File: src/rtl/mips_pkg.sv
// Shared MIPS EX-stage definitions: mul/div op encodings, ALU opcodes and sequencer states.
package mips_pkg;

  localparam int unsigned XLEN     = 32;
  localparam int unsigned ALU_OP_W = 4;

  localparam logic [ALU_OP_W-1:0] ALU_OP_ADD = 4'b0011;
  localparam logic [ALU_OP_W-1:0] ALU_OP_SUB = 4'b1010;

  typedef enum logic [1:0] {
    OP_MULTU = 2'b00,
    OP_MULT  = 2'b01,
    OP_DIVU  = 2'b10,
    OP_DIV   = 2'b11
  } muldiv_op_e;

  typedef enum logic [2:0] {
    ST_IDLE = 3'd0,
    ST_PREP = 3'd1,
    ST_ITER = 3'd2,
    ST_FIX  = 3'd3,
    ST_DONE = 3'd4
  } muldiv_state_e;

endpackage

File: src/rtl/muldiv_negate.sv
// Conditional two's-complement negate: y = en ? -x : x.
module muldiv_negate #(
  parameter int unsigned WIDTH = 32
) (
  input  logic             en,
  input  logic [WIDTH-1:0] x,
  output logic [WIDTH-1:0] y
);

  assign y = en ? (~x + WIDTH'(1)) : x;

endmodule

File: src/rtl/alu_muldiv_sequencer.sv
// Multi-cycle MULT/MULTU/DIV/DIVU engine that borrows the EX-stage ALU for one add/sub per
// iteration and produces a registered 64-bit HI/LO result.
module alu_muldiv_sequencer
  import mips_pkg::*;
#(
  parameter int unsigned       WIDTH   = XLEN,
  parameter int unsigned       LEN_OP  = ALU_OP_W,
  parameter logic [LEN_OP-1:0] ALU_ADD = LEN_OP'(ALU_OP_ADD),
  parameter logic [LEN_OP-1:0] ALU_SUB = LEN_OP'(ALU_OP_SUB)
) (
  input  logic              clk,
  input  logic              rst_n,
  input  logic              i_start,
  input  logic [1:0]        i_op,
  input  logic [WIDTH-1:0]  i_rs,
  input  logic [WIDTH-1:0]  i_rt,
  input  logic              i_flush,
  output logic [WIDTH-1:0]  o_alu_a,
  output logic [WIDTH-1:0]  o_alu_b,
  output logic [LEN_OP-1:0] o_alu_op,
  input  logic [WIDTH-1:0]  i_alu_result,
  output logic              o_busy,
  output logic              o_done,
  output logic [WIDTH-1:0]  o_hi,
  output logic [WIDTH-1:0]  o_lo
);

  localparam int unsigned CNT_W = $clog2(WIDTH);

  muldiv_state_e    state_q, state_d;
  muldiv_op_e       op_q, op_d;
  logic [CNT_W-1:0] cnt_q, cnt_d;
  logic [WIDTH-1:0] rs_q, rs_d, rt_q, rt_d;
  logic [WIDTH-1:0] acc_hi_q, acc_hi_d;   // P_hi for multiply, R for divide
  logic [WIDTH-1:0] acc_lo_q, acc_lo_d;   // P_lo for multiply, Q for divide
  logic [WIDTH-1:0] mcand_q, mcand_d;     // M for multiply, D for divide
  logic             neg_quo_q, neg_quo_d;
  logic             neg_rem_q, neg_rem_d;
  logic [WIDTH-1:0] hi_q, hi_d, lo_q, lo_d;
  logic             busy_q, busy_d, done_q, done_d;

  logic               is_div, is_signed;
  logic [WIDTH-1:0]   abs_rs, abs_rt, fix_quo, fix_rem, div_t, mul_s;
  logic [2*WIDTH-1:0] fix_prod;
  logic               mul_c, div_borrow, res_msb;

  assign is_div    = (op_q == OP_DIVU) || (op_q == OP_DIV);
  assign is_signed = (op_q == OP_MULT) || (op_q == OP_DIV);

  muldiv_negate #(.WIDTH(WIDTH)) u_abs_rs (
    .en (is_signed & rs_q[WIDTH-1]), .x (rs_q), .y (abs_rs)
  );
  muldiv_negate #(.WIDTH(WIDTH)) u_abs_rt (
    .en (is_signed & rt_q[WIDTH-1]), .x (rt_q), .y (abs_rt)
  );
  muldiv_negate #(.WIDTH(2*WIDTH)) u_fix_prod (
    .en (~is_div & neg_quo_q), .x ({acc_hi_q, acc_lo_q}), .y (fix_prod)
  );
  muldiv_negate #(.WIDTH(WIDTH)) u_fix_quo (
    .en (is_div & neg_quo_q), .x (acc_lo_q), .y (fix_quo)
  );
  muldiv_negate #(.WIDTH(WIDTH)) u_fix_rem (
    .en (is_div & neg_rem_q), .x (acc_hi_q), .y (fix_rem)
  );

  // ALU operand drive; the ALU answers combinationally in the same cycle.
  assign div_t   = {acc_hi_q[WIDTH-2:0], acc_lo_q[WIDTH-1]};
  assign res_msb = i_alu_result[WIDTH-1];

  always_comb begin
    o_alu_a  = '0;
    o_alu_b  = '0;
    o_alu_op = ALU_ADD;
    if (state_q == ST_ITER) begin
      o_alu_b = mcand_q;
      if (is_div) begin
        o_alu_a  = div_t;
        o_alu_op = ALU_SUB;
      end else begin
        o_alu_a = acc_hi_q;
      end
    end
  end

  // Carry out of P_hi + M and borrow out of t - D, rebuilt from the operand and result MSBs.
  assign mul_s      = acc_lo_q[0] ? i_alu_result : acc_hi_q;
  assign mul_c      = acc_lo_q[0] &
                      ((acc_hi_q[WIDTH-1] & mcand_q[WIDTH-1]) |
                       ((acc_hi_q[WIDTH-1] | mcand_q[WIDTH-1]) & ~res_msb));
  assign div_borrow = (~div_t[WIDTH-1] & mcand_q[WIDTH-1]) |
                      ((~div_t[WIDTH-1] | mcand_q[WIDTH-1]) & res_msb);

  always_comb begin
    state_d   = state_q;
    op_d      = op_q;
    cnt_d     = cnt_q;
    rs_d      = rs_q;
    rt_d      = rt_q;
    acc_hi_d  = acc_hi_q;
    acc_lo_d  = acc_lo_q;
    mcand_d   = mcand_q;
    neg_quo_d = neg_quo_q;
    neg_rem_d = neg_rem_q;
    hi_d      = hi_q;
    lo_d      = lo_q;

    unique case (state_q)
      ST_IDLE, ST_DONE: begin
        state_d = ST_IDLE;
        if (i_start) begin
          state_d = ST_PREP;
          op_d    = muldiv_op_e'(i_op);
          rs_d    = i_rs;
          rt_d    = i_rt;
        end
      end
      ST_PREP: begin
        cnt_d    = '0;
        acc_hi_d = '0;
        if (is_div && (rt_q == '0)) begin
          // Divide by zero skips ITER; FIX passes these through unchanged.
          state_d   = ST_FIX;
          acc_hi_d  = rs_q;
          acc_lo_d  = '1;
          neg_quo_d = 1'b0;
          neg_rem_d = 1'b0;
        end else begin
          state_d   = ST_ITER;
          neg_quo_d = is_signed & (rs_q[WIDTH-1] ^ rt_q[WIDTH-1]);
          neg_rem_d = is_signed & rs_q[WIDTH-1];
          acc_lo_d  = is_div ? abs_rs : abs_rt;
          mcand_d   = is_div ? abs_rt : abs_rs;
        end
      end
      ST_ITER: begin
        cnt_d = cnt_q + CNT_W'(1);
        if (cnt_q == CNT_W'(WIDTH-1)) state_d = ST_FIX;
        if (is_div) begin
          if (acc_hi_q[WIDTH-1] | ~div_borrow) begin
            acc_hi_d = i_alu_result;
            acc_lo_d = {acc_lo_q[WIDTH-2:0], 1'b1};
          end else begin
            acc_hi_d = div_t;
            acc_lo_d = {acc_lo_q[WIDTH-2:0], 1'b0};
          end
        end else begin
          acc_hi_d = {mul_c, mul_s[WIDTH-1:1]};
          acc_lo_d = {mul_s[0], acc_lo_q[WIDTH-1:1]};
        end
      end
      ST_FIX: begin
        state_d = ST_DONE;
        if (is_div) begin
          hi_d = fix_rem;
          lo_d = fix_quo;
        end else begin
          {hi_d, lo_d} = fix_prod;
        end
      end
      default: state_d = ST_IDLE;
    endcase

    // Flush wins over start and over the FIX result write.
    if (i_flush) begin
      state_d = ST_IDLE;
      hi_d    = hi_q;
      lo_d    = lo_q;
    end

    busy_d = (state_d == ST_PREP) || (state_d == ST_ITER) || (state_d == ST_FIX);
    done_d = (state_d == ST_DONE);
  end

  always_ff @(posedge clk or negedge rst_n) begin
    if (!rst_n) begin
      state_q   <= ST_IDLE;
      op_q      <= OP_MULTU;
      cnt_q     <= '0;
      rs_q      <= '0;
      rt_q      <= '0;
      acc_hi_q  <= '0;
      acc_lo_q  <= '0;
      mcand_q   <= '0;
      neg_quo_q <= 1'b0;
      neg_rem_q <= 1'b0;
      hi_q      <= '0;
      lo_q      <= '0;
      busy_q    <= 1'b0;
      done_q    <= 1'b0;
    end else begin
      state_q   <= state_d;
      op_q      <= op_d;
      cnt_q     <= cnt_d;
      rs_q      <= rs_d;
      rt_q      <= rt_d;
      acc_hi_q  <= acc_hi_d;
      acc_lo_q  <= acc_lo_d;
      mcand_q   <= mcand_d;
      neg_quo_q <= neg_quo_d;
      neg_rem_q <= neg_rem_d;
      hi_q      <= hi_d;
      lo_q      <= lo_d;
      busy_q    <= busy_d;
      done_q    <= done_d;
    end
  end

  assign o_busy = busy_q;
  assign o_done = done_q;
  assign o_hi   = hi_q;
  assign o_lo   = lo_q;

endmodule

File: config.mk
export PLATFORM = asap7
export DESIGN_NAME = alu_muldiv_sequencer
export DESIGN_NICKNAME = d
export VERILOG_FILES = /design/src/rtl/mips_pkg.sv /design/src/rtl/muldiv_negate.sv /design/src/rtl/alu_muldiv_sequencer.sv
export SDC_FILE = /design/constraint.sdc
export NUM_CORES = 1
export LEC_CHECK = 0
export BUFFER_PORTS_ARGS = -buffer_cell BUFx3_ASAP7_75t_R
export CELL_PAD_IN_SITES_DETAIL_PLACEMENT = 0
export CELL_PAD_IN_SITES_GLOBAL_PLACEMENT = 1
export CORE_MARGIN = 1
export CORE_UTILIZATION = 52
export CORNER = TC
export CTS_CLUSTER_DIAMETER = 20
export CTS_CLUSTER_SIZE = 40
export DETAILED_ROUTE_END_ITERATION = 8
export GPL_ROUTABILITY_DRIVEN = 1
export PLACE_DENSITY = 0.95
export SETUP_SLACK_MARGIN = 50.0
export SYNTH_ARGS = -nofsm -noshare
export SYNTH_HDL_FRONTEND = slang
export SYNTH_SLANG_ARGS = --single-unit
File: constraint.sdc
# times in ps, capacitances in fF
create_clock -name clk -period 870 [get_ports clk]
set_input_delay 43.5 -clock clk [delete_from_list [all_inputs] [get_ports clk]]
set_output_delay 43.5 -clock clk [all_outputs]
set_load 5 [all_outputs]
==> results of run 1 <==
-- worst max-delay path, stage by stage, from the launching register on --
cell,delay [ps]
DFFASRHQNx1_ASAP7_75t_R,138
INVx4_ASAP7_75t_R,118
AND5x1_ASAP7_75t_R,69
AO31x2_ASAP7_75t_R,62
OR2x2_ASAP7_75t_R,94
AO211x2_ASAP7_75t_R,53
OA21x2_ASAP7_75t_R,22
-- power by group --
group | internal, mW | leakage [nW] | switching, mW | total [mW]
Combinational | 0.473 | 178 | 0.476 | 0.949
Clock | 0.0653 | 4.09 | 0.0996 | 0.165
Sequential | 0.431 | 40.3 | 0.160 | 0.591
Total | 0.969 | 222 | 0.735 | 1.70
-- layer usage --
layer | vias up | wire, microns | track usage, %
M7 | - | 0 | 0
M6 | 0 | 4 | 0
M5 | 6 | 237 | 2.71
M4 | 246 | 1100 | 3.47
M3 | 2166 | 3380 | 26.6
M2 | 11800 | 2510 | 34.7
M1 | 7743 | - | -
-- kinds of logic (layout without fill, tap and decap cells) --
logic type               after synthesis  count (layout)
adder cells (fa/ha/maj)                2               2
other                                  2             239
XOR/XNOR                             101             101
flip-flops                           237             237
AO/OA/AOI/OAI                        645             645
AND/OR/NAND/NOR                      675             675
buffers and inverters                381             567
-- metrics by stage --
step                total power, mW  hold slack [ps]
floorplan                      1.36             22.3
global placement               1.51             61.9
detailed placement             1.52             63.0
CTS                            1.69             1.24
global route                   1.75             2.71
finish                         1.70             2.94
-- repair_timing --
item / in CTS / in global routing
setup buffers: 0 / 0
hold buffers: 131 / 2
hold endpoints to repair: 126 / 23
-- cells in the final DEF (no fill, tap or decap), types with 3 or more instances in the layout --
| cell | count |
|---|---|
| XNOR2x2_ASAP7_75t_R | 61 |
| AO32x1_ASAP7_75t_R | 19 |
| BUFx3_ASAP7_75t_R | 246 |
| BUFx6f_ASAP7_75t_R | 4 |
| OR2x2_ASAP7_75t_R | 66 |
| OAI21x1_ASAP7_75t_R | 26 |
| OAI22x1_ASAP7_75t_R | 15 |
| XOR2x2_ASAP7_75t_R | 40 |
| AOI211x1_ASAP7_75t_R | 3 |
| OA211x2_ASAP7_75t_R | 68 |
| AND5x1_ASAP7_75t_R | 36 |
| DFFASRHQNx1_ASAP7_75t_R | 237 |
| BUFx16f_ASAP7_75t_R | 6 |
| AND3x1_ASAP7_75t_R | 64 |
| AND4x1_ASAP7_75t_R | 74 |
| OA222x2_ASAP7_75t_R | 38 |
| BUFx2_ASAP7_75t_R | 133 |
| AND4x2_ASAP7_75t_R | 8 |
| AO31x2_ASAP7_75t_R | 29 |
| OA31x2_ASAP7_75t_R | 6 |
| AND2x2_ASAP7_75t_R | 119 |
| NOR2x1_ASAP7_75t_R | 116 |
| OR4x1_ASAP7_75t_R | 14 |
| OA21x2_ASAP7_75t_R | 128 |
| AO21x1_ASAP7_75t_R | 252 |
| OR3x1_ASAP7_75t_R | 38 |
| AOI21x1_ASAP7_75t_R | 18 |
| TIEHIx1_ASAP7_75t_R | 238 |
| BUFx8_ASAP7_75t_R | 3 |
| NAND2x1_ASAP7_75t_R | 131 |
| AND5x2_ASAP7_75t_R | 6 |
| AO221x1_ASAP7_75t_R | 4 |
| AOI22x1_ASAP7_75t_R | 32 |
| INVx1_ASAP7_75t_R | 170 |
| OA22x2_ASAP7_75t_R | 3 |
-- cells in the mapped netlist, types with 8 or more instances --
cell type,instances
AO21x1_ASAP7_75t_R,252
DFFASRHQNx1_ASAP7_75t_R,237
BUFx2_ASAP7_75t_R,178
INVx1_ASAP7_75t_R,172
NAND2x1_ASAP7_75t_R,131
OA21x2_ASAP7_75t_R,128
AND2x2_ASAP7_75t_R,119
NOR2x1_ASAP7_75t_R,116
AND4x1_ASAP7_75t_R,74
OA211x2_ASAP7_75t_R,68
OR2x2_ASAP7_75t_R,66
AND3x1_ASAP7_75t_R,64
XNOR2x2_ASAP7_75t_R,61
XOR2x2_ASAP7_75t_R,40
OA222x2_ASAP7_75t_R,38
OR3x1_ASAP7_75t_R,38
AND5x1_ASAP7_75t_R,36
AOI22x1_ASAP7_75t_R,32
AO31x2_ASAP7_75t_R,29
OAI21x1_ASAP7_75t_R,26
AO32x1_ASAP7_75t_R,19
AOI21x1_ASAP7_75t_R,18
BUFx3_ASAP7_75t_R,16
OAI22x1_ASAP7_75t_R,15
OR4x1_ASAP7_75t_R,14
BUFx6f_ASAP7_75t_R,12
AND4x2_ASAP7_75t_R,8
-- layout make-up --
class                           count  area [sq um]  share of cell area, %
Tie cell                          239          10.5                   3.47
Timing Repair Buffer              385          32.7                   10.8
Multi-Input combinational cell   1423           154                   50.9
Inverter                          172          7.58                   2.51
Tap cell                          166          4.84                   1.60
Sequential cell                   237          89.8                   29.8
Clock buffer                       10          2.65                  0.880
-- flip-flops by register name (all words and copies together) (netlist names), 2 cells and up --
name and flops:
acc_hi_q 32, acc_lo_q 32, mcand_q 32, o_hi 32
o_lo 32, rs_q 32, rt_q 32, cnt_q 5
op_q 2, state_q 2
-- worst max-delay path by stage --
stage	from	to	slack [ps]
global route	op_q[1]	mcand_q[5]	254
detailed placement	op_q[1]	mcand_q[5]	288
CTS	op_q[1]	acc_lo_q[31]	285
floorplan	op_q[1]	o_alu_a[10]	524
finish	op_q[1]	mcand_q[5]	263
global placement	op_q[1]	mcand_q[5]	302
==> results_tabular.tex, run 1 <==
\begin{tabular}{lr}
\hline
Metric & Value \\
\hline
\multicolumn{2}{l}{\textbf{Floorplanning}} \\
\quad Total I/O pin count & 236 \\
\quad Die X & 24.7 microns \\
\quad Chip Height & 24.7 microns \\
\quad DIE AREA & 609 sq um \\
\quad Standard-cell rows & 83 \\
\quad Standard cell core area & 507 sq um \\
\quad Starting utilization of the core area & 52.8\% \\
\multicolumn{2}{l}{\textbf{Routing}} \\
\quad DR WL/cell & 2.75 microns \\
\quad Count of TritonRoute iterations in the first routing pass & 4 \\
\quad Routed via count & 22.0k \\
\quad Post-route antenna net violation count & 0 \\
\quad 1st-iter DRT viols & 817 \\
\quad Routed Wire Length & 7230 microns \\
\quad Via density per instance & 8.34 \\
\quad Post-detailed-route DRC marker count & 0 \\
\multicolumn{2}{l}{\textbf{Setup path}} \\
\quad Element type at the critical path start & flop \\
\quad Critical Path End Type & flop \\
\quad Path type of the worst setup path & reg2reg \\
\quad Worst reg-to-reg setup slack & 263 ps \\
\quad Logic depth of the worst register-to-register path & 6 \\
\quad Arrival time at the worst endpoint & 672 ps \\
\quad Origin of the critical flop-to-flop path & op\_q[1] \\
\quad Peak fanout along the critical path & 74 \\
\quad Terminus of the critical flop-to-flop path & mcand\_q[5] \\
\quad Critical Path RT & 934 ps \\
\multicolumn{2}{l}{\textbf{Power}} \\
\quad Total power density per cell area & 5650 mW/mm\^{}2 \\
\quad Maximum VDD drop & 0.00297 V \\
\quad LEAKAGE & 222 nW \\
\multicolumn{2}{l}{\textbf{Clock network}} \\
\quad Clock latency at the later pin of the worst-skew pair & 83 ps \\
\quad Library cell used as clock root buffer & BUFx8\_ASAP7\_75t\_R \\
\quad Post-CTS clock slew at the launch and capture registers of the worst setup and hold paths & 30 ps \\
\quad Bufs on Longest Clock Path & 3 \\
\quad \# clock sinks & 237 \\
\quad CTS tree & done \\
\quad Number of H-tree branching levels & 1 \\
\quad TritonCTS buffer count & 9 \\
\quad Count of cells resized by post-cts repair & 0 \\
\multicolumn{2}{l}{\textbf{Finish}} \\
\quad Count of fill cells added during filler insertion & 2702 \\
\quad Area of all placed cells without fillers & 302 sq um \\
\quad Diode insertion count for antenna repair & 0 \\
\quad Area grow syn2layout & 12.8\% \\
\quad Ratio of cells with drive above 1 in the final layout & 39.5\% \\
\quad Final design utilization & 59.5\% \\
\quad Final Net Count & 2569 \\
\quad Post-Layout Cell Count & 2632 \\
\multicolumn{2}{l}{\textbf{Synth}} \\
\quad Proportion of synthesized chip area in sequential cells & 33.6\% \\
\quad Number of warning messages in the yosys log & 1 \\
\quad Number of flip-flops and latches in the synthesized netlist & 237 \\
\quad Area share of fa/ha/maj cells after synthesis & 0.0981\% \\
\quad Async set or reset register ratio after synthesis & 100\% \\
\quad Yosys top cell by area & DFFASRHQNx1\_ASAP7\_75t\_R \\
\quad Area of the mapped netlist & 268 sq um \\
\quad Post-synth top flop & DFFASRHQNx1\_ASAP7\_75t\_R \\
\quad Post-synth cell types & 43 \\
\quad Largest family of logic cells by synthesized area & compound AO/OA/AOI/OAI gates \\
\quad Xor and xnor area share after synthesis & 6.05\% \\
\quad Mapped Avg Cell Area & 0.131 sq um \\
\quad Main area contributors after synthesis & DFFASRHQNx1\_ASAP7\_75t\_R (34\%), AO21x1\_ASAP7\_75t\_R (8.2\%), OA21x2\_ASAP7\_75t\_R (4.9\%) \\
\quad Post-Syn Instances & 2043 \\
\quad Share of the synthesized area in compound gates (AO/OA/AOI/OAI) & 27.7\% \\
\quad Fraction of post-synthesis cell area in the top cell type by area & 33.6\% \\
\quad Fraction of the mapped netlist area in simple logic gates & 23.5\% \\
\multicolumn{2}{l}{\textbf{Min path}} \\
\quad Hold path startpoint & i\_flush \\
\quad Min-delay worst type & in2reg \\
\quad Worst-case hold path end point & state\_q[0] \\
\quad Instance count along the most critical hold path & 4 \\
\multicolumn{2}{l}{\textbf{Timing}} \\
\quad Final worst setup slack & 263 ps \\
\quad Slew of the pin with the lowest slew margin & 310 ps \\
\quad Final Slew Violations & 0 \\
\quad Setup repair after global routing missed its margin & no \\
\quad Highest attainable clock frequency & 1650 MHz \\
\quad Clock period minus worst slack & 607 ps \\
\quad Number of failing setup endpoints in the final timing report & 0 \\
\quad Setup clock skew after layout & 9.96 ps \\
\quad Number of hold violations in the final report & 0 \\
\quad Post-route fraction of the period consumed by the critical path & 69.8\% \\
\quad Final setup TNS & 0 ps \\
\quad Worst relative slew slack & 3.04\% \\
\multicolumn{2}{l}{\textbf{Global routing}} \\
\quad Pin count of the biggest net entering global routing & 121 \\
\quad Total congestion overflow after global routing & 0 \\
\quad Global-route wire length before repair & 10800 microns \\
\quad Via count of the first global-routing pass & 18.8k \\
\quad Overall Global Routing Usage & 13.7\% \\
\multicolumn{2}{l}{\textbf{Placed design}} \\
\quad Hpwl dp & 5260 microns \\
\quad Placed instance area & 288 sq um \\
\quad Placed cell count & 2487 \\
\quad Pre-CTS setup slack & 288 ps \\
\quad Global placement routability congestion & 0.634 \\
\quad Port Buf Inserts & 233 \\
\multicolumn{2}{l}{\textbf{Status}} \\
\quad Result of the run & completed \\
\multicolumn{2}{l}{\textbf{Run}} \\
\quad Max-cap violations & 0 \\
\hline
\end{tabular}
No activity file was read; power rests on OpenSTA's default activity.
==> inputs of run 2 (changes only) <==
ABC_AREA = 1   (was default)
CORE_UTILIZATION = 43   (was 52)
PLACE_DENSITY = 0.86   (was 0.95)
clock period = 490 ps   (was 870 ps; I/O delays follow)
==> run 2 against run 1 <==
  * Clock-buffer cell count unchanged
  * Maximum frequency grew 31%
  * The flow now finishes with violations (hold timing, slew limit)
  * Power increased by 88%
  * Final area increased by 12%
  * Via count grew 6.4%
  * Clock skew grew 5.0 ps
  * Synthesized cell count rose by 14%
  * Wire length up 9.0%
  * Cell count up 20%
  * Setup slack worse by 240 ps
  * Critical path type unchanged
  * Combinational power is 96% higher
==> results_tabular.tex, run 2 <==
\begin{tabular}{lr}
\hline
Metric & Value \\
\hline
\multicolumn{2}{l}{\textbf{Status}} \\
\quad Result of the run & complete, but fails checks \\
\quad Failing checks & hold timing, slew limit \\
\multicolumn{2}{l}{\textbf{Clock network}} \\
\quad CTS tree & done \\
\quad Post-CTS clock slew at the launch and capture registers of the worst setup and hold paths & 48 ps \\
\quad Bufs on Longest Clock Path & 3 \\
\quad Library cell used as clock root buffer & BUFx8\_ASAP7\_75t\_R \\
\quad Number of H-tree branching levels & 1 \\
\quad Clock latency at the later pin of the worst-skew pair & 89 ps \\
\quad Post-CTS setup buffer count & 0 \\
\quad TritonCTS buffer count & 9 \\
\quad \# clock sinks & 237 \\
\multicolumn{2}{l}{\textbf{Routing}} \\
\quad Routed length on M4 & 912 microns \\
\quad Via density per instance & 7.38 \\
\quad Post-detailed-route DRC marker count & 0 \\
\quad Wire length on M2 & 3000 microns \\
\quad M3 layer wire length in the routed design & 3760 microns \\
\quad Count of TritonRoute iterations in the first routing pass & 4 \\
\quad Post-route antenna net violation count & 0 \\
\quad Highest layer used for signal routing & M5 \\
\quad Routed Wire Length & 7890 microns \\
\quad 1st-iter DRT viols & 553 \\
\quad DR WL/cell & 2.49 microns \\
\quad Routed via count & 23.4k \\
\multicolumn{2}{l}{\textbf{Synth}} \\
\quad Number of warning messages in the yosys log & 1 \\
\quad Mapped Avg Cell Area & 0.123 sq um \\
\quad Most frequent cells after synthesis & NOR2x1\_ASAP7\_75t\_R (377), AO21x1\_ASAP7\_75t\_R (272), NAND2x1\_ASAP7\_75t\_R (242) \\
\quad Post-Syn Instances & 2338 \\
\quad Main area contributors after synthesis & DFFASRHQNx1\_ASAP7\_75t\_R (31\%), NOR2x1\_ASAP7\_75t\_R (11\%), AO21x1\_ASAP7\_75t\_R (8.2\%) \\
\quad Cell with the most instances after synthesis & NOR2x1\_ASAP7\_75t\_R \\
\quad Area of the mapped netlist & 289 sq um \\
\quad Number of flip-flops and latches in the synthesized netlist & 237 \\
\quad Async set or reset register ratio after synthesis & 100\% \\
\quad Post-synth top flop & DFFASRHQNx1\_ASAP7\_75t\_R \\
\quad Proportion of synthesized chip area in sequential cells & 31.1\% \\
\quad Yosys top cell by area & DFFASRHQNx1\_ASAP7\_75t\_R \\
\quad Post-synth cell types & 39 \\
\quad Fraction of post-synthesis cell area in the top cell type by area & 31.1\% \\
\multicolumn{2}{l}{\textbf{Power}} \\
\quad Total power density per cell area & 9490 mW/mm\^{}2 \\
\quad LEAKAGE & 243 nW \\
\quad Maximum VDD drop & 0.00369 V \\
\multicolumn{2}{l}{\textbf{Setup path}} \\
\quad Peak fanout along the critical path & 144 \\
\quad Path type of the worst setup path & reg2reg \\
\quad Critical Path RT & 548 ps \\
\quad Element type at the critical path start & flop \\
\quad Arrival time at the worst endpoint & 521 ps \\
\quad Crit path largest cell delay & 84 ps \\
\quad Worst reg-to-reg setup slack & 27 ps \\
\quad Sequence of cells on the critical path & BUFx12f, NOR2x2, NOR2x1, INVx1, OAI21x1, OAI21x1, AOI21x1, XNOR2x2, AOI21x1 \\
\quad Critical Path End Type & flop \\
\quad Slowest cell on crit path & DFFASRHQNx1\_ASAP7\_75t\_R \\
\multicolumn{2}{l}{\textbf{Floorplanning}} \\
\quad DIE AREA & 779 sq um \\
\quad Standard-cell rows & 95 \\
\quad Standard cell core area & 663 sq um \\
\quad Chip Height & 27.9 microns \\
\quad Starting utilization of the core area & 43.5\% \\
\quad Die X & 27.9 microns \\
\quad Total I/O pin count & 236 \\
\multicolumn{2}{l}{\textbf{Global routing}} \\
\quad Pin count of the biggest net entering global routing & 145 \\
\quad Via count of the first global-routing pass & 20.9k \\
\quad Overall Global Routing Usage & 11.9\% \\
\quad Global-route wire length before repair & 11800 microns \\
\quad Total congestion overflow after global routing & 0 \\
\multicolumn{2}{l}{\textbf{Timing}} \\
\quad Setup repair after global routing missed its margin & yes \\
\quad Worst Hold Margin & -0.391 ps \\
\quad Final setup TNS & 0 ps \\
\quad Highest attainable clock frequency & 2160 MHz \\
\quad Number of failing setup endpoints in the final timing report & 0 \\
\quad Final Slew Violations & 28 \\
\quad Worst relative slew slack & -3.53\% \\
\quad Number of hold violations in the final report & 1 \\
\quad Clock period minus worst slack & 463 ps \\
\quad Setup clock skew after layout & 15.0 ps \\
\quad Post-route fraction of the period consumed by the critical path & 94.4\% \\
\quad Slew of the pin with the lowest slew margin & 331 ps \\
\multicolumn{2}{l}{\textbf{Min path}} \\
\quad Min-delay worst type & in2reg \\
\multicolumn{2}{l}{\textbf{Finish}} \\
\quad Diode insertion count for antenna repair & 0 \\
\quad Area grow syn2layout & 17.1\% \\
\quad Commonest cells after routing, fill and taps aside & NOR2x1\_ASAP7\_75t\_R (376), BUFx2\_ASAP7\_75t\_R (275), AO21x1\_ASAP7\_75t\_R (272) \\
\quad Final design utilization & 50.9\% \\
\quad Ratio of cells with drive above 1 in the final layout & 31.1\% \\
\quad Final Net Count & 3031 \\
\quad Commonest non-fill, non-tap cell in the layout & NOR2x1\_ASAP7\_75t\_R \\
\multicolumn{2}{l}{\textbf{Placed design}} \\
\quad Hpwl dp & 5870 microns \\
\quad Port Buf Inserts & 233 \\
\quad Global placement routability congestion & 0.585 \\
\multicolumn{2}{l}{\textbf{Run}} \\
\quad Max-cap violations & 0 \\
\hline
\end{tabular}
## run 2: cell count changes after synthesis, sizes merged, moves of 30 or more
cell and change:
AOI21 +89, OAI21 +97, AND4 -47, OA222 -38
AND5 -40, NAND2 +115, XOR2 +34, OR2 -59
OA211 -67, NOR2 +267, XNOR2 -44, OA21 -32
AOI221 +30
## run 2: logic make-up (layout without fill, tap and decap cells)
group | count (synthesis) | after routing | share of synthesized area (%)
compound gates | 696 | 696 | 26.4
xor+xnor | 91 | 91 | 5.06
fa+ha+maj | 1 | 1 | 0.0455
buf+inv | 390 | 743 | 8.11
flops | 237 | 237 | 31.1
other cells | 2 | 239 | 0.0303
simple gates | 921 | 921 | 29.2
## run 2: through the flow
stage | cells | setup slack [ps] | cell area (sq um) | total power [mW] | hold WS [ps]
final | 3166 | 27.4 | 338 | 3.21 | -0.391
after global routing | 3166 | 38.0 | 338 | 3.31 | 0.322
after CTS | 3144 | 64.6 | 336 | 3.19 | 0.268
after detailed placement | 2880 | 68.9 | 315 | 2.84 | 45.6
after global placement | 2880 | 77.6 | 315 | 2.83 | 45.4
after floorplan | 2575 | 142 | 299 | 2.52 | 3.34
## run 2: worst max-delay path, delay by kind of cell, from the launching register on
kind | cells | cell delay [ps]
flip-flops | 1 | 84
AND/OR/NAND/NOR | 2 | 90
XOR/XNOR | 1 | 39
buffers and inverters | 2 | 68
AO/OA/AOI/OAI | 4 | 58
## run 2: worst paths after layout
check | cells after the start | to | start
setup reg to reg | 9 | o_hi[25] | op_q[1]
min in group asynchronous | 5 | rt_q[6] | rst_n
setup / recovery | 9 | o_hi[25] | op_q[1]
max in group asynchronous | 5 | acc_hi_q[24] | rst_n
hold / removal | 5 | rt_q[14] | i_rt[14]
hold reg to reg | 1 | o_lo[27] | o_lo[27]
## run 2: area by class of cell
cell class,instances,area (sq um)
multi-input combinational,1709,175
tie,239,10.5
clock buffer,10,2.65
inverter,193,8.62
tap,238,6.94
fill,3472,326
timing repair buffer,540,44.1
sequential,237,89.8
## run 2: timing repair
| action | in CTS | in global routing |
|---|---|---|
| endpoints found under the hold margin | 193 | 34 |
| setup endpoints to repair | 0 | 40 |
| hold buffers | 254 | 22 |
## run 2: metal layers
metal | GRT usage [%] | vias up
M7 | 0 | -
M6 | 0 | 0
M5 | 1.88 | 0
M4 | 2.73 | 165
M3 | 23.8 | 1662
M2 | 29.9 | 12900
M1 | - | 8593
## run 2: where the power goes
part	internal, mW	switching (mW)
registers	0.760	0.292
logic	0.835	1.02
clock network	0.116	0.181
total	1.71	1.49
==> inputs of run 3 (changes only) <==
CORE_UTILIZATION = 48   (was 43)
PLACE_DENSITY = 0.91   (was 0.86)
clock period = 530 ps   (was 490 ps; I/O delays follow)
==> run 3 against run 2 <==
  * The flow now finishes without violations
  * Core utilization grew 5.4 points
  * Combinational power shrank 8%
  * Critical path depth grew 1
  * Power shrank 7.8%
  * Maximum frequency shrank 1.5%
  * Largest power group unchanged
==> results_tabular.tex, run 3 (synthesis results as in run 2) <==
\begin{tabular}{lr}
\hline
Metric & Value \\
\hline
\multicolumn{2}{l}{\textbf{Global routing}} \\
\quad Via count of the first global-routing pass & 21.1k \\
\quad Total congestion overflow after global routing & 0 \\
\quad Global-route wire length before repair & 11800 microns \\
\quad Overall Global Routing Usage & 13.1\% \\
\quad Pin count of the biggest net entering global routing & 145 \\
\multicolumn{2}{l}{\textbf{Finish}} \\
\quad Diode insertion count for antenna repair & 0 \\
\quad Commonest cells after routing, fill and taps aside & NOR2x1\_ASAP7\_75t\_R (377), AO21x1\_ASAP7\_75t\_R (272), BUFx3\_ASAP7\_75t\_R (254) \\
\quad Commonest non-fill, non-tap cell in the layout & NOR2x1\_ASAP7\_75t\_R \\
\quad Final Net Count & 3007 \\
\quad Ratio of cells with drive above 1 in the final layout & 30.5\% \\
\quad Area grow syn2layout & 16.0\% \\
\multicolumn{2}{l}{\textbf{Run}} \\
\quad Max-cap violations & 0 \\
\multicolumn{2}{l}{\textbf{Setup path}} \\
\quad Crit path largest cell delay & 81 ps \\
\quad Logic depth of the worst register-to-register path & 10 \\
\quad Arrival time at the worst endpoint & 533 ps \\
\quad Slowest cell on crit path & DFFASRHQNx1\_ASAP7\_75t\_R \\
\quad Path type of the worst setup path & reg2reg \\
\quad Critical Path End Type & flop \\
\quad Start point of the critical path & op\_q[1] \\
\quad Worst reg-to-reg setup slack & 60 ps \\
\quad Critical path endpoint & o\_hi[25] \\
\quad Element type at the critical path start & flop \\
\quad Peak fanout along the critical path & 80 \\
\quad Origin of the critical flop-to-flop path & op\_q[1] \\
\quad Critical Path RT & 593 ps \\
\quad Sequence of cells on the critical path & BUFx10, BUFx24, NOR2x1, NOR2x1, INVx1, OAI21x1, OAI21x1, AOI21x1, XNOR2x2, AOI21x1 \\
\quad Terminus of the critical flop-to-flop path & o\_hi[25] \\
\multicolumn{2}{l}{\textbf{Timing}} \\
\quad Setup repair after global routing missed its margin & no \\
\quad Post-route fraction of the period consumed by the critical path & 88.6\% \\
\quad Number of hold violations in the final report & 0 \\
\quad Slew of the pin with the lowest slew margin & 238 ps \\
\quad Worst relative slew slack & 25.7\% \\
\quad Number of failing setup endpoints in the final timing report & 0 \\
\quad Setup clock skew after layout & 12.0 ps \\
\quad Final Slew Violations & 0 \\
\quad Clock period minus worst slack & 470 ps \\
\quad Highest attainable clock frequency & 2130 MHz \\
\quad Final worst setup slack & 60.3 ps \\
\quad Final setup TNS & 0 ps \\
\multicolumn{2}{l}{\textbf{Power}} \\
\quad LEAKAGE & 241 nW \\
\quad Total power density per cell area & 8840 mW/mm\^{}2 \\
\quad Maximum VDD drop & 0.00352 V \\
\multicolumn{2}{l}{\textbf{Clock network}} \\
\quad TritonCTS buffer count & 9 \\
\quad Clock latency at the later pin of the worst-skew pair & 84 ps \\
\quad \# clock sinks & 237 \\
\quad Bufs on Longest Clock Path & 3 \\
\quad Number of H-tree branching levels & 1 \\
\quad Post-CTS setup buffer count & 0 \\
\quad Post-CTS clock slew at the launch and capture registers of the worst setup and hold paths & 32 ps \\
\quad Library cell used as clock root buffer & BUFx8\_ASAP7\_75t\_R \\
\quad CTS tree & done \\
\multicolumn{2}{l}{\textbf{Floorplanning}} \\
\quad Total I/O pin count & 236 \\
\quad Standard cell core area & 594 sq um \\
\quad Die X & 26.5 microns \\
\quad Chip Height & 26.5 microns \\
\quad Starting utilization of the core area & 48.5\% \\
\quad DIE AREA & 703 sq um \\
\quad Standard-cell rows & 90 \\
\multicolumn{2}{l}{\textbf{Status}} \\
\quad Result of the run & completed \\
\multicolumn{2}{l}{\textbf{Routing}} \\
\quad DR WL/cell & 2.53 microns \\
\quad 1st-iter DRT viols & 572 \\
\quad Routed Wire Length & 7790 microns \\
\quad Routed via count & 23.4k \\
\quad Post-route antenna net violation count & 0 \\
\quad Post-detailed-route DRC marker count & 0 \\
\quad Via density per instance & 7.60 \\
\quad Count of TritonRoute iterations in the first routing pass & 4 \\
\multicolumn{2}{l}{\textbf{Placed design}} \\
\quad Port Buf Inserts & 233 \\
\quad Global placement routability congestion & 0.605 \\
\quad Pre-CTS setup slack & 110 ps \\
\quad Hpwl dp & 5790 microns \\
\multicolumn{2}{l}{\textbf{Min path}} \\
\quad Min-delay worst type & in2reg \\
\hline
\end{tabular}
-- run 3: cell types whose count changed in the layout (fill, tap and decap cells not counted), sizes merged --
cell / change
BUF: -24
-- run 3: how the worst min path moves through the flow --
stage / startpoint / endpoint / depth (start not counted)
final: i_alu_result[2] / acc_hi_q[2] / 5
after global routing: i_alu_result[2] / acc_hi_q[2] / 5
after CTS: i_flush / state_q[0] / 5
after detailed placement: i_flush / state_q[1] / 2
after global placement: i_flush / state_q[1] / 2
after floorplan: rst_n / acc_hi_q[0] / 0
-- run 3: power breakdown --
part,internal (mW),switching (mW),total (mW)
Sequential,0.703,0.270,0.972
Clock,0.107,0.168,0.275
Combinational,0.768,0.942,1.71
Total,1.58,1.38,2.96
-- run 3: through the flow --
stage | power (mW) | utilization (%) | instances | hold WS [ps] | instance area [sq um]
finish | 2.96 | 56.3 | 3084 | 2.17 | 335
CTS | 2.94 | 56.2 | 3083 | 2.22 | 334
global placement | 2.61 | 52.7 | 2821 | 46.2 | 313
global route | 3.05 | 56.3 | 3084 | 0.594 | 335
floorplan | 2.33 | - | 2575 | 5.34 | 299
detailed placement | 2.62 | 52.7 | 2821 | 47.1 | 313
-- run 3: final cells by class --
| class | count | area (sq um) |
|---|---|---|
| Clock buffer | 10 | 2.65 |
| Fill cell | 3166 | 260 |
| Inverter | 193 | 8.60 |
| Multi-Input combinational cell | 1709 | 175 |
| Sequential cell | 237 | 89.8 |
| Tap cell | 180 | 5.25 |
| Tie cell | 239 | 10.5 |
| Timing Repair Buffer | 516 | 42.6 |
-- run 3: metal layers --
layer	wire length (microns)	vias to the layer above	track usage [%]	part of all wire (%)
M1	-	8545	-	-
M2	2810	12900	32.0	36
M3	3710	1808	25.7	48
M4	999	209	3.47	13
M5	276	0	2.93	3.5
M6	0	0	0	0
M7	0	-	0	0
-- run 3: what timing repair did --
| item | CTS | global route |
|---|---|---|
| endpoints found under the setup margin | 0 | 0 |
| hold buffers | 252 | 0 |
| endpoints found under the hold margin | 198 | 0 |
-- run 3: critical path, delay by kind of cell (launching register included) --
family	cells	cell delay [ps]
buf+inv	3	139
flops	1	81
simple gates	2	76
compound gates	4	55
xor+xnor	1	30
